## src/rtl/dut_batch_scheduler_pkg.sv

```systemverilog
// Shared types for the DUT batch scheduler and the UART middleware.
// State encoding plus select/tag widths for the default 4-DUT build.
package dut_batch_scheduler_pkg;

  typedef enum logic [2:0] {
    S_IDLE,
    S_START,
    S_WAIT_RDY,
    S_READ_ADR,
    S_READ_CAPT,
    S_PUSH,
    S_NEXT,
    S_DONE
  } state_t;

  localparam int NUM_DUT_DEF = 4;
  localparam int ADR_W_DEF   = 6;
  localparam int SEL_W = $clog2(NUM_DUT_DEF) + 1;
  localparam int TAG_W = SEL_W + ADR_W_DEF;

  function automatic int sel_w(input int n);
    return $clog2(n) + 1;
  endfunction

endpackage

```

## src/rtl/dut_batch_scheduler_watchdog.sv

```systemverilog
// Per-test watchdog: clearable counter that parks at LIMIT-1.
// TIMEOUT is only meaningful while counting is enabled.
module dut_watchdog #(
  parameter int LIMIT = 1000000
) (
  input  logic CLK,
  input  logic RST,
  input  logic CLR,
  input  logic EN,
  output logic TIMEOUT
);

  localparam int W = $clog2(LIMIT + 1);
  localparam logic [W-1:0] TOP = W'(LIMIT - 1);

  logic [W-1:0] cnt;

  always_ff @(posedge CLK) begin
    if (RST || CLR) begin
      cnt <= '0;
    end else if (EN && cnt != TOP) begin
      cnt <= cnt + 1'b1;
    end
  end

  assign TIMEOUT = EN && (cnt == TOP);

endmodule

```

## src/rtl/dut_batch_scheduler.sv

```systemverilog
// Batch sequencer: start each enabled DUT, wait for ready under a
// watchdog, then stream its result window out with {dut, adr} tags.
module dut_batch_scheduler
  import dut_batch_scheduler_pkg::*;
#(
  parameter int NUM_DUT         = 4,
  parameter int BITWIDTH_ADR    = 6,
  parameter int BITWIDTH_DATA   = 16,
  parameter int NUM_READ        = 4,
  parameter int BITWIDTH_REPEAT = 8,
  parameter int TIMEOUT_CYCLES  = 1000000
) (
  input  logic                       CLK_SYS,
  input  logic                       RST,
  input  logic                       BATCH_START,
  input  logic [NUM_DUT-1:0]         BATCH_MASK,
  input  logic [BITWIDTH_REPEAT-1:0] BATCH_REPEAT,
  input  logic                       BATCH_ABORT,
  output logic                       BUSY,
  output logic                       BATCH_DONE,
  output logic                       TIMEOUT_ERR,
  output logic [$clog2(NUM_DUT):0]   ERR_SEL,
  output logic                       DUT_START,
  output logic [$clog2(NUM_DUT):0]   DUT_SEL,
  output logic [BITWIDTH_ADR-1:0]    DUT_ADR,
  output logic                       DUT_RnW,
  output logic [BITWIDTH_DATA-1:0]   DUT_DIN,
  input  logic [BITWIDTH_DATA-1:0]   DUT_DOUT,
  input  logic                       DUT_RDY,
  output logic                       RES_VALID,
  input  logic                       RES_READY,
  output logic [BITWIDTH_DATA-1:0]   RES_DATA,
  output logic [$clog2(NUM_DUT)+BITWIDTH_ADR:0] RES_TAG,
  output logic                       RES_LAST
);

  localparam int SW = sel_w(NUM_DUT);
  localparam logic [BITWIDTH_ADR-1:0] LAST_ADR =
    BITWIDTH_ADR'(NUM_READ - 1);
  localparam logic [BITWIDTH_REPEAT-1:0] REP_ONE =
    BITWIDTH_REPEAT'(1);

  state_t state, state_nx;

  logic [NUM_DUT-1:0]         mask;
  logic [BITWIDTH_REPEAT-1:0] rep;
  logic [SW-1:0]              sel;
  logic [SW-1:0]              err_sel;
  logic [BITWIDTH_ADR-1:0]    adr;
  logic [BITWIDTH_DATA-1:0]   hold;
  logic                       rdy_q;
  logic                       done_q;
  logic                       err;
  logic                       wd_to;
  logic                       rdy_edge;
  logic                       last_word;
  logic [SW-1:0]              first_idx;
  logic [SW-1:0]              low_idx;
  logic [SW-1:0]              up_idx;
  logic                       up_found;

  // Descending scan: the last hit is the lowest qualifying index.
  always_comb begin
    first_idx = '0;
    low_idx   = '0;
    up_idx    = '0;
    up_found  = 1'b0;
    for (int i = NUM_DUT - 1; i >= 0; i--) begin
      if (BATCH_MASK[i]) first_idx = SW'(i);
      if (mask[i]) low_idx = SW'(i);
      if (mask[i] && SW'(i) > sel) begin
        up_idx   = SW'(i);
        up_found = 1'b1;
      end
    end
  end

  assign rdy_edge  = DUT_RDY && !rdy_q;
  assign last_word = (adr == LAST_ADR) && (rep == REP_ONE) && !up_found;

  always_comb begin
    state_nx = state;
    unique case (state)
      S_IDLE: begin
        if (BATCH_START) begin
          state_nx = (|BATCH_MASK && |BATCH_REPEAT) ? S_START : S_DONE;
        end
      end
      S_START: state_nx = S_WAIT_RDY;
      S_WAIT_RDY: begin
        if (rdy_edge) state_nx = S_READ_ADR;
        else if (wd_to) state_nx = S_NEXT;
      end
      S_READ_ADR:  state_nx = S_READ_CAPT;
      S_READ_CAPT: state_nx = S_PUSH;
      S_PUSH: begin
        if (RES_READY) begin
          state_nx = (adr == LAST_ADR) ? S_NEXT : S_READ_ADR;
        end
      end
      S_NEXT: begin
        state_nx = (!up_found && rep <= REP_ONE) ? S_DONE : S_START;
      end
      S_DONE:  state_nx = S_IDLE;
      default: state_nx = S_IDLE;
    endcase
    if (BATCH_ABORT) state_nx = S_IDLE;
  end

  always_ff @(posedge CLK_SYS) begin
    if (RST) begin
      state   <= S_IDLE;
      mask    <= '0;
      rep     <= '0;
      sel     <= '0;
      adr     <= '0;
      hold    <= '0;
      rdy_q   <= 1'b0;
      done_q  <= 1'b0;
      err     <= 1'b0;
      err_sel <= '0;
    end else begin
      state  <= state_nx;
      done_q <= (state == S_DONE) && !BATCH_ABORT;
      rdy_q  <= (state == S_START) ? 1'b1 : DUT_RDY;
      if (BATCH_ABORT) begin
        mask <= '0;
        rep  <= '0;
        sel  <= '0;
        adr  <= '0;
        hold <= '0;
      end else begin
        unique case (state)
          S_IDLE: begin
            if (BATCH_START) begin
              mask    <= BATCH_MASK;
              rep     <= BATCH_REPEAT;
              sel     <= first_idx;
              adr     <= '0;
              err     <= 1'b0;
              err_sel <= '0;
            end
          end
          S_START: adr <= '0;
          S_WAIT_RDY: begin
            if (!rdy_edge && wd_to) begin
              err <= 1'b1;
              if (!err) err_sel <= sel;
            end
          end
          S_READ_CAPT: hold <= DUT_DOUT;
          S_PUSH: begin
            if (RES_READY && adr != LAST_ADR) adr <= adr + 1'b1;
          end
          S_NEXT: begin
            adr <= '0;
            if (up_found) begin
              sel <= up_idx;
            end else begin
              sel <= low_idx;
              if (rep != '0) rep <= rep - 1'b1;
            end
          end
          default: ;
        endcase
      end
    end
  end

  dut_watchdog #(
    .LIMIT(TIMEOUT_CYCLES)
  ) u_wd (
    .CLK(CLK_SYS),
    .RST(RST),
    .CLR((state == S_START) || BATCH_ABORT),
    .EN(state == S_WAIT_RDY),
    .TIMEOUT(wd_to)
  );

  assign BUSY        = (state != S_IDLE);
  assign BATCH_DONE  = done_q;
  assign TIMEOUT_ERR = err;
  assign ERR_SEL     = err_sel;
  assign DUT_START   = (state == S_START);
  assign DUT_SEL     = sel;
  assign DUT_ADR     = adr;
  assign DUT_RnW     = (state == S_READ_ADR);
  assign DUT_DIN     = '0;
  assign RES_VALID   = (state == S_PUSH);
  assign RES_DATA    = RES_VALID ? hold : '0;
  assign RES_TAG     = RES_VALID ? {sel, adr} : '0;
  assign RES_LAST    = RES_VALID && last_word;

endmodule

```

## config.mk

```make
export PLATFORM = asap7
export DESIGN_NAME = dut_batch_scheduler
export DESIGN_NICKNAME = d
export VERILOG_FILES = /design/src/rtl/dut_batch_scheduler_pkg.sv /design/src/rtl/dut_batch_scheduler_watchdog.sv /design/src/rtl/dut_batch_scheduler.sv
export SDC_FILE = /design/constraint.sdc
export NUM_CORES = 1
export LEC_CHECK = 0
export ABC_AREA = 1
export BUFFER_PORTS_ARGS = -buffer_cell BUFx2_ASAP7_75t_R
export CAP_MARGIN = 20
export CORE_MARGIN = 3
export CORE_UTILIZATION = 60
export CORNER = WC
export DETAILED_ROUTE_END_ITERATION = 10
export PLACE_DENSITY = 0.95
export SLEW_MARGIN = 40
export SYNTH_ARGS = -nofsm -noshare
export SYNTH_HDL_FRONTEND = slang
export SYNTH_SLANG_ARGS = --single-unit
```

## constraint.sdc

```tcl
# times in ps, capacitances in fF
create_clock -name CLK_SYS -period 1040 [get_ports CLK_SYS]
set_input_delay 208 -clock CLK_SYS [delete_from_list [all_inputs] [get_ports CLK_SYS]]
set_output_delay 208 -clock CLK_SYS [all_outputs]
set_load 3 [all_outputs]
```

* After elaboration in Yosys (flattened, before gate mapping)
Cells that the tools add are included.
** Word-level totals
- Register bits after elaboration :: 66
- Output and inout port bits :: 60
- Input port bits :: 34
- Logic and storage cells :: 118
** Operators by class
- $lt $le $gt $ge :: 4
- Bitwise logic cells :: 1
- Equality and inequality tests :: 20
- $add $sub $neg :: 3
- Muxes and demuxes :: 42
- Reduce and logical (&&, ||, !) cells :: 37
** Operators with widths (count)
- 2-to-1 mux 3 bit :: 20
- 2-to-1 mux 8 bit :: 3
- one-hot mux 3 bit (8 select lines) :: 1
- adder 20 x 1 -> 20 bit (second input constant) :: 1
- == test 20 bit (second input constant) :: 1
- inequality test 20 bit (second input constant) :: 1
- one-hot mux 6 bit (3 select lines) :: 1
- 2-to-1 mux 16 bit :: 1
- one-hot mux 8 bit (2 select lines) :: 1
- logical AND 1 bit :: 14
- == test 3 bit (second input constant) :: 4
- 2-to-1 mux 6 bit :: 2
- one-hot mux 3 bit (2 select lines) :: 2
- inequality test 2 bit (second input constant) :: 5
- 2-to-1 mux 9 bit :: 1
- == test 8 x 1 -> 1 bit (second input constant) :: 1
- less-or-equal comparator 8 x 1 -> 1 bit (second input constant) :: 1
- AND reduction 4 bit :: 2
- nonzero test 8 bit :: 1
- OR reduction 8 bit :: 1
- subtractor 8 x 1 -> 8 bit (second input constant) :: 1
- adder 6 x 1 -> 6 bit (second input constant) :: 1
- == test 3 x 2 -> 1 bit (second input constant) :: 2
- == test 6 x 2 -> 1 bit (second input constant) :: 1
- 20 further kinds :: 38

* Depth between registers and ports, before layout
Gate-level depths: netlist of run 1.
- Depth in word-level cells :: 9
- Gate-level depth with buffers :: 10
- Depth with buffers taken out :: 9

* Hierarchy
Synthesis of run 1 repeated with hierarchy kept, for this count alone.
** Unflattened totals
- Cell total of the unflattened synthesis :: 599
- Area total of the unflattened synthesis :: 69.561 µm²
** Modules (own cells, without submodules)
- dut_batch_scheduler :: area an instance 47.443 µm², instances 1, sequential area each 12.830 µm², cells each 413
- dut_watchdog :: area an instance 22.118 µm², instances 1, sequential area each 5.832 µm², cells each 186

* Worst setup path before layout of run 1
Ideal clock, no wire load.
- Path type :: flip-flop to output port
- Start point :: register state[0]
- End point :: output RES_DATA[10]
- Path buffers :: 4
- Required time :: 832.0 ps
- Cell stages (with the launch flop) :: 9
- Arrival time :: 369.1 ps
- Setup slack :: 462.9 ps
- Cell sequence :: DFFHQNx1 -> BUFx6f -> INVx1 -> AND3x1 -> BUFx3 -> INVx1 -> BUFx3 -> BUFx3 -> NOR2x1
** On the way
- Cells in the longest elaborated chain, start to end :: 2
** RTL lines
- start, declared :: RTL line dut_batch_scheduler.sv:43 : state_t state, state_nx;
- start signal, assigned :: RTL line dut_batch_scheduler.sv:123 : state <= state_nx;
- == test 3 bit :: RTL line dut_batch_scheduler.sv:189 : assign RES_VALID = (state == S_PUSH);
- named net RES_VALID :: RTL line dut_batch_scheduler.sv:30 : output logic RES_VALID,
- 2-to-1 mux 16 bit :: RTL line dut_batch_scheduler.sv:190 : assign RES_DATA = RES_VALID ? hold : '0;
- end, declared :: RTL line dut_batch_scheduler.sv:32 : output logic [BITWIDTH_DATA-1:0] RES_DATA,
The timed path passes the listed nets, and every way through them passes these cells.

* Final worst setup path of run 1
- Start point :: register state[2]
- End point :: output RES_DATA[5]
** On the way
- Cells in the longest elaborated chain, start to end :: 2
** RTL lines (RTL line)
- == test 3 bit :: dut_batch_scheduler.sv:189
- 2-to-1 mux 16 bit :: dut_batch_scheduler.sv:190
Every way passes these cells.

==> impl_metrics.tcl, run 1 <==
set metrics [dict create \
    p_leak_nw 860.5 \
    core_region_area_um2 102.5 \
    clk_latency_ps 100 \
    critical_path_buf_inv_count 3 \
    htreeDepth 3 \
    cts.sink_count 64 \
    synth_seq_cells 64 \
    tightest_slew_ps 160.6 \
    syn_area_um2 63.82 \
    fin_area_um2 69.59 \
    setup_viol 0 \
    finalWorstSetupSlack_ps 270.3 \
    clockRootBuffer "BUFx2" \
    avgSynthCellArea_um2 0.1160 \
    crit_fanout 17 \
    port_buffers 74 \
    fin_tns_setup_ps 0 \
    num_rows 37 \
    drv_cap 0 \
    clockBufferDepth 2 \
    numCtsBuffers 9 \
    dpl.hpwl_um 1126 \
    period_share_pct 74.01 \
    finClkSkew_ps 9.573 \
    crit_family "buffers and inverters" \
    path_class "flop to output port" \
    startpoint_type "flop" \
    crit_chain "INVx1, AND3x1, INVx2, NOR2x1, BUFx2" \
    ctsResizeCount 0 \
    slew_violations 0 \
    slew_headroom_pct 49.82 \
    synthTopCellsByCount "NOR2x1, DFFHQNx1, INVx1" \
    power.density_mw_per_mm2 1793 \
    antennaDiodeCount 0 \
    fin_crit_ps 769.7 \
    syn_inst 550 \
    vias 4623 \
    die_h_um 16.31 \
    gp_congestion 0.5410 \
    busiest_layer "M3" \
    synth_cell_types 35 \
    start_util_pct 62.26 \
    synthFlopType "DFFHQNx1" \
    drt_iter0_drc 62 \
    ys_warn_count 1 \
    tritoncts "built" \
    fmax_mhz 1299 \
    regArea_um2 18.66 \
    post_dp_cell_area_um2 68.06 \
    gr-usage-all-layers_pct 6.360 \
    m3_usage_pct 13.14 \
    grt_pass1_vias 4410 \
    dr.pass1.iters 2 \
    ctsHoldBuffers 0 \
    grt_overflow 0 \
    yosys-top-cells-area "DFFHQNx1, NOR2x1, NAND2x1" \
    ir_worst_vdd_uv 625.2 \
    slowest_delay_ps 143 \
    post-place-ws_ps 393.5 \
    m2_usage_pct 11.03 \
    wl_per_cell_um 2.048 \
    yosysTopAreaCell "DFFHQNx1" \
    fillers 498 \
    min_path_type "flop to flop" \
    drcViolationCount 0 \
    grt_pass1_wl_um 2187 \
    multi_input_area_um2 37.46 \
    drt_wl_total_um 1397 \
    netlist.area_leader.share_pct 29.24 \
    seq_area_frac_synth_pct 29.24 \
    yosysMostFrequentCell "NOR2x1" \
    vias_per_cell 6.779 \
    endpoint_kind "output port" \
    drive_above_1_share_pct 30.92 \
    die_w_um 16.31 \
    area.growth.synth_to_final_pct 9.047 \
    post-cts-setup-buffers 0 \
    clk_pin_slew_ps 53 \
    grt_max_degree 34 \
    arrival_ps 562 \
    r2r_slack_ps 470 \
    async_flop_share_pct 0 \
    cp_slowest_cell "DFFHQNx1" \
    fp.dieArea_um2 266.1 \
    gr-usage-m4_pct 4.001 \
    rsz0062_at_grt "false" \
    timing.final.hold_violations 0 \
    ios 94 \
    status "finished, final reports clean" \
    ant_nets 0 \
    required_ps 832 \
    num-nets-final 637 \
]
[placed cells by master (no fill, tap or decap), drive strengths merged, types with 2 or more instances in the layout]
cell type,instances
AND4,2
NOR2,68
AOI211,2
OA211,16
AND2,19
TIELO,19
INV,63
AOI21,39
AO21,33
AND3,32
XOR2,6
NAND3,11
OR4,6
DFFHQN,64
OR2,4
OR3,7
NAND2,59
OA21,28
BUF,98
NOR3,8
OAI21,21
[report_power, final]
part	switching (mW)	internal (mW)	total, mW
clock network	0.0205	0.0175	0.0380
registers	0.00173	0.0590	0.0609
logic	0.0156	0.00957	0.0258
total	0.0378	0.0861	0.125
[cell families (layout without fill, tap and decap cells)]
kind of cell,after synthesis,in the layout,synth area share (%)
buffers and inverters,121,161,11.99
AND/OR/NAND/NOR,217,217,33.17
other,1,19,0.06854
flip-flops,64,64,29.24
XOR/XNOR,7,7,1.759
AO/OA/AOI/OAI,140,140,23.76
[layer usage]
layer  vias to the layer above  wire length [um]  share of wire (%)
M1                        1855                 -                  -
M2                        2402               415                 30
M3                         287               701                 50
M4                          79               188                 13
M5                           0                92                6.6
M6                           0                 0                  0
M7                           -                 0                  0
[metrics by stage]
step | instances | util [%] | hold WS (ps) | total power [mW]
finish | 682 | 67.89 | 88.19 | 0.1248
global route | 682 | 67.89 | 94.39 | 0.1287
CTS | 682 | 67.88 | 89.23 | 0.1248
detailed placement | 666 | 66.40 | 88.62 | 0.08887
global placement | 661 | 65.95 | 87.18 | 0.08783
floorplan | 568 | - | 82.25 | 0.08658
[worst register-to-register path: stages, from the launching register on]
cell and delay, ps:
DFFHQNx1 143, INVx1 95, AND3x1 81, INVx2 66
BUFx2 67, OA21x2 43, AO21x1 34, AOI21x1 18
[state kept, by name, summed over array words and instances, names as in the netlist]
signal       cells
DUT_SEL          2
state            3
rdy_q            1
TIMEOUT_ERR      1
hold            16
BATCH_DONE       1
DUT_ADR          6
u_wd.cnt        20
rep              8
ERR_SEL          2
mask             4
[final cells by class]
class                   count  share of cell area (%)
inverters                  62                   4.065
repair buffers             83                   8.820
multi-input cells         364                   53.82
clock buffers              15                   2.074
tie cells                  19                   1.194
clock inverters             1                  0.1048
flip-flops and latches     64                   26.82
well taps                  74                   3.101
[worst paths after layout]
path | startpoint | end | cells after the start
worst max-delay path | state[2]$_SDFFE_PP0P_ | RES_DATA[5] | 5
worst min-delay path | u_wd.cnt[9]$_SDFFE_PP0P_ | u_wd.cnt[9]$_SDFFE_PP0P_ | 1
worst max register to register | state[2]$_SDFFE_PP0P_ | state[0]$_SDFFE_PP0P_ | 7
worst min register to register | u_wd.cnt[9]$_SDFFE_PP0P_ | u_wd.cnt[9]$_SDFFE_PP0P_ | 1
(Power assumes the default switching activity.)
==> run 2, diff against run 1 <==
- CORE_UTILIZATION: 60 -> 51
- PLACE_DENSITY: 0.95 -> 0.9
- clock period: 1040 -> 640 ps (I/O delays scaled with it)
==> impl_metrics.tcl, run 2 (synthesized netlist as in run 1, its figures left out) <==
set metrics [dict create \
    final_util_pct 58.65 \
    min_path_type "input pin to flop" \
    rsz0062_at_grt "false" \
    vias 4647 \
    wl_m3_um 670 \
    antennaDiodeCount 0 \
    core_region_area_um2 120.1 \
    r2r_slack_ps 80 \
    slew_violations 0 \
    grt_max_degree 28 \
    crit_chain "INVx1, AND3x1, INVx1, BUFx3, NOR2x1, BUFx2" \
    gr-usage-all-layers_pct 5.505 \
    clockBufferDepth 2 \
    top_register "u_wd.cnt" \
    clk_pin_slew_ps 36 \
    slowest_delay_ps 118 \
    power.density_mw_per_mm2 2924 \
    cp_slowest_cell "DFFHQNx2" \
    tritoncts "built" \
    port_buffers 74 \
    drt_iter0_drc 90 \
    path_class "flop to output port" \
    final_common_cell "BUFx2" \
    cp_num_cells 6 \
    ant_nets 0 \
    fmax_mhz 1668 \
    status "finished, final reports clean" \
    stdcell_count 695 \
    finClkSkew_ps 7.086 \
    worstHoldPathCells 2 \
    drcViolationCount 0 \
    die_w_um 17.19 \
    fp.dieArea_um2 295.4 \
    crit_fanout 21 \
    p_sw_uw 67.79 \
    period_share_pct 93.67 \
    tightest_slew_ps 157.4 \
    p_leak_nw 874.3 \
    cts.sink_count 64 \
    timing.final.hold_violations 0 \
    num_rows 40 \
    vias_per_cell 6.686 \
    fin_crit_ps 599.5 \
    area.growth.synth_to_final_pct 10.42 \
    route.layer.m2.wl_um 416 \
    reg2regPathDepth 10 \
    arrival_ps 471 \
    grt_overflow 0 \
    dpl.hpwl_um 1129 \
    drt_wl_total_um 1383 \
    wl_m4_um 217 \
    p_int_uw 137.4 \
    die_h_um 17.19 \
    clockRootBuffer "BUFx4" \
    required_ps 512 \
    power_frac_seq_pct 47.9 \
    clk_latency_ps 93 \
    crit_family "buffers and inverters" \
    top_regs "u_wd.cnt: 20 flops, hold: 16 flops, rep: 8 flops" \
    combPwrFrac_pct 20.7 \
    clockPowerShare_pct 31.4 \
    slew_headroom_pct 50.83 \
    grt_pass1_vias 4371 \
    dr.pass1.iters 4 \
    placedCellCount 672 \
    drive_above_1_share_pct 31.71 \
    final_cell_mix "BUFx2, NOR2x1, DFFHQNx1" \
    ios 94 \
    htreeDepth 3 \
    startpoint_type "flop" \
    grt_pass1_wl_um 2134 \
    wl_per_cell_um 1.990 \
    swShare_pct 32.90 \
    crit_top_cell "INVx1" \
    numCtsBuffers 9 \
    critical_path_buf_inv_count 4 \
    largest_reg_flops 20 \
    ir_worst_vdd_uv 1306 \
    num-nets-final 644 \
    fin_tns_setup_ps 0 \
    drv_cap 0 \
    setup_viol 0 \
    gp_congestion 0.5363 \
    endpoint_kind "output port" \
    start_util_pct 53.12 \
]
-- run 2: cell count changes in the layout (fill, tap and decap cells not counted), sizes merged --
cell and change:
INV +6, BUF +1
-- run 2: cell type report --
type | count | area (um2)
Fill cell | 586 | 49.67
Timing Repair Buffer | 90 | 6.751
Sequential cell | 64 | 18.69
Tap cell | 80 | 2.333
Multi-Input combinational cell | 364 | 37.46
Tie cell | 19 | 0.8311
Inverter | 62 | 2.799
Clock inverter | 7 | 0.6853
Clock buffer | 9 | 0.9185
-- run 2: power groups by stage --
stage | Sequential [mW] | Clock (mW) | Combinational (mW)
2_1_floorplan | 0.102 | 0 | 0.0381
3_3_place_gp | 0.103 | 0 | 0.0399
3_5_place_dp | 0.103 | 0 | 0.0409
4_1_cts | 0.0991 | 0.0652 | 0.0411
5_1_grt | 0.0989 | 0.0679 | 0.0446
6_report | 0.0988 | 0.0647 | 0.0426
-- run 2: routing by layer --
metal,vias up,track usage [%],share of wire (%)
M2,2431,9.098,30
M1,1869,-,-
M7,-,0,0
M4,66,4.334,16
M5,0,2.305,5.7
M3,281,11.26,48
M6,0,0,0
-- run 2: final timing paths --
kind                             from                  endpoint
max             state[2]$_SDFFE_PP0P_              RES_DATA[12]
min reg2reg  u_wd.cnt[9]$_SDFFE_PP0P_  u_wd.cnt[9]$_SDFFE_PP0P_
min                               RST  TIMEOUT_ERR$_SDFFE_PP0P_
max reg2reg     state[2]$_SDFFE_PP0P_       rep[5]$_SDFFE_PP0P_
-- run 2: timing repair --
item | in CTS | in global routing
gates resized for setup | 0 | 2
hold buffers | 0 | 0
endpoints found under the setup margin | 0 | 16
hold endpoints to repair | 0 | 0
setup buffers | 0 | 5
-- run 2: stage by stage --
| stage | hold WS [ps] | instance area, um2 | worst slack [ps] | total power, mW |
|---|---|---|---|---|
| 2_1_floorplan | 82.25 | 64.60 | 142.9 | 0.1402 |
| 3_3_place_gp | 86.00 | 68.00 | 118.1 | 0.1427 |
| 3_5_place_dp | 86.55 | 68.29 | 99.20 | 0.1438 |
| 4_1_cts | 59.22 | 69.90 | 1.956 | 0.2053 |
| 5_1_grt | 57.42 | 70.47 | 20.52 | 0.2114 |
| 6_report | 63.08 | 70.47 | 40.52 | 0.2061 |
==> run 3, diff against run 2 <==
- CELL_PAD_IN_SITES_DETAIL_PLACEMENT: default -> 1
- CELL_PAD_IN_SITES_GLOBAL_PLACEMENT: default -> 1
- CORE_UTILIZATION: 51 -> 39
==> impl_metrics.tcl, run 3 (synthesized netlist as in run 1, its figures left out) <==
set metrics [dict create \
    drv_cap 0 \
    clk_latency_ps 93 \
    fp.dieArea_um2 353.1 \
    port_buffers 74 \
    rr_endpoint "u_wd.cnt[3]$_SDFFE_PP0P_" \
    r2r_slack_ps 117 \
    largest_reg_flops 20 \
    power_uw 230.7 \
    multi_input_area_um2 37.46 \
    startpoint_type "flop" \
    grt_pass1_vias 4665 \
    top_regs "u_wd.cnt: 20 flops, hold: 16 flops, rep: 8 flops" \
    cts.sink_count 64 \
    endpoint_kind "output port" \
    gp_congestion 0.5373 \
    ir_worst_vdd_uv 1054 \
    htreeDepth 3 \
    arrival_ps 470 \
    gr-usage-all-layers_pct 5.469 \
    regArea_um2 18.68 \
    tightest_slew_ps 171.7 \
    clockRootBuffer "BUFx4" \
    ant_nets 0 \
    drt_wl_total_um 1578 \
    dr.pass1.iters 4 \
    rsz0062_at_grt "false" \
    antennaDiodeCount 0 \
    slew_violations 0 \
    clk_pin_slew_ps 34 \
    num_rows 46 \
    grt_max_degree 29 \
    fin_crit_ps 598.4 \
    finClkSkew_ps 6.045 \
    core_region_area_um2 158.3 \
    final_cell_mix "BUFx2, NOR2x1, DFFHQNx1" \
    period_share_pct 93.50 \
    num-nets-final 645 \
    startpoint "state[0]$_SDFFE_PP0P_" \
    crit_fanout 22 \
    final_common_cell "BUFx2" \
    ios 94 \
    status "finished, final reports clean" \
    fin_tns_setup_ps 0 \
    placedCellCount 685 \
    dpl.hpwl_um 1269 \
    path_class "flop to output port" \
    reg2regPathDepth 7 \
    vias_per_cell 6.564 \
    drt_iter0_drc 108 \
    drive_above_1_share_pct 31.66 \
    slew_headroom_pct 46.35 \
    fmax_mhz 1671 \
    grt_pass1_wl_um 2435 \
    required_ps 512 \
    numCtsBuffers 9 \
    stdcell_count 708 \
    wl_per_cell_um 2.229 \
    area.growth.synth_to_final_pct 12.20 \
    crit_end "RES_DATA[13]" \
    min_path_type "input pin to flop" \
    die_w_um 18.79 \
    fillers 1130 \
    start_util_pct 40.32 \
    tritoncts "built" \
    drcViolationCount 0 \
    die_h_um 18.79 \
    timing.final.hold_violations 0 \
    setup_viol 0 \
    top_register "u_wd.cnt" \
    r2r_start "u_wd.cnt[1]$_SDFFE_PP0P_" \
    vias 4647 \
    p_leak_nw 892.6 \
    power.density_mw_per_mm2 3222 \
    clockBufferDepth 2 \
    grt_overflow 0 \
]
==> run 3: where the power goes <==
part | internal (mW) | switching (mW)
Sequential | 0.0963 | 0.00231
Combinational | 0.0164 | 0.0264
Clock | 0.0519 | 0.0365
==> run 3: what timing repair did <==
item | CTS | global route
setup buffers | 1 | 2
endpoints found under the hold margin | 0 | 0
setup endpoints to repair | 1 | 16
hold buffers | 0 | 0
gates resized for setup | 0 | 1
==> run 3: worst min path at each step <==
stage,cells past startpoint,startpoint,to
after floorplan,1,u_wd.cnt[9]$_SDFFE_PP0P_,u_wd.cnt[9]$_SDFFE_PP0P_
after global placement,1,u_wd.cnt[9]$_SDFFE_PP0P_,u_wd.cnt[9]$_SDFFE_PP0P_
after detailed placement,1,u_wd.cnt[9]$_SDFFE_PP0P_,u_wd.cnt[9]$_SDFFE_PP0P_
after CTS,2,RST,TIMEOUT_ERR$_SDFFE_PP0P_
after global routing,2,RST,TIMEOUT_ERR$_SDFFE_PP0P_
final,2,RST,TIMEOUT_ERR$_SDFFE_PP0P_
==> run 3: final cells by class <==
class                      count  area share [%]
inverter                      62           3.910
tie                           19           1.161
multi-input combinational    364           52.31
clock inverter                 2          0.2036
clock buffer                  14           2.993
timing repair buffer          91           9.591
sequential                    64           26.08
tap                           92           3.747
==> run 3: worst max-delay path, cell delays in order (launching register included) <==
cell	delay [ps]
DFFHQNx2	110
INVx1	40
AND3x1	61
INVx1	20
BUFx3	63
NOR2x1	30
BUFx2	44
==> run 3: metal layers <==
| metal | up-vias | wire, um | track usage, % |
|---|---|---|---|
| M5 | 0 | 106 | 2.316 |
| M7 | - | 0 | 0 |
| M3 | 197 | 792 | 11.65 |
| M1 | 1871 | - | - |
| M4 | 78 | 161 | 3.168 |
| M6 | 0 | 0 | 0 |
| M2 | 2501 | 518 | 9.476 |
==> run 3: per-stage QoR <==
stage / setup WS (ps) / instance area, um2 / hold WS, ps / utilization (%)
after floorplan: 142.9 / 64.60 / 82.25 / -
after global placement: 110.3 / 68.44 / 84.02 / 43.24
after detailed placement: 103.6 / 68.73 / 87.16 / 43.42
after CTS: 13.66 / 71.09 / 60.58 / 44.92
after global routing: 18.92 / 71.60 / 55.86 / 45.24
final: 41.59 / 71.60 / 63.17 / 45.24
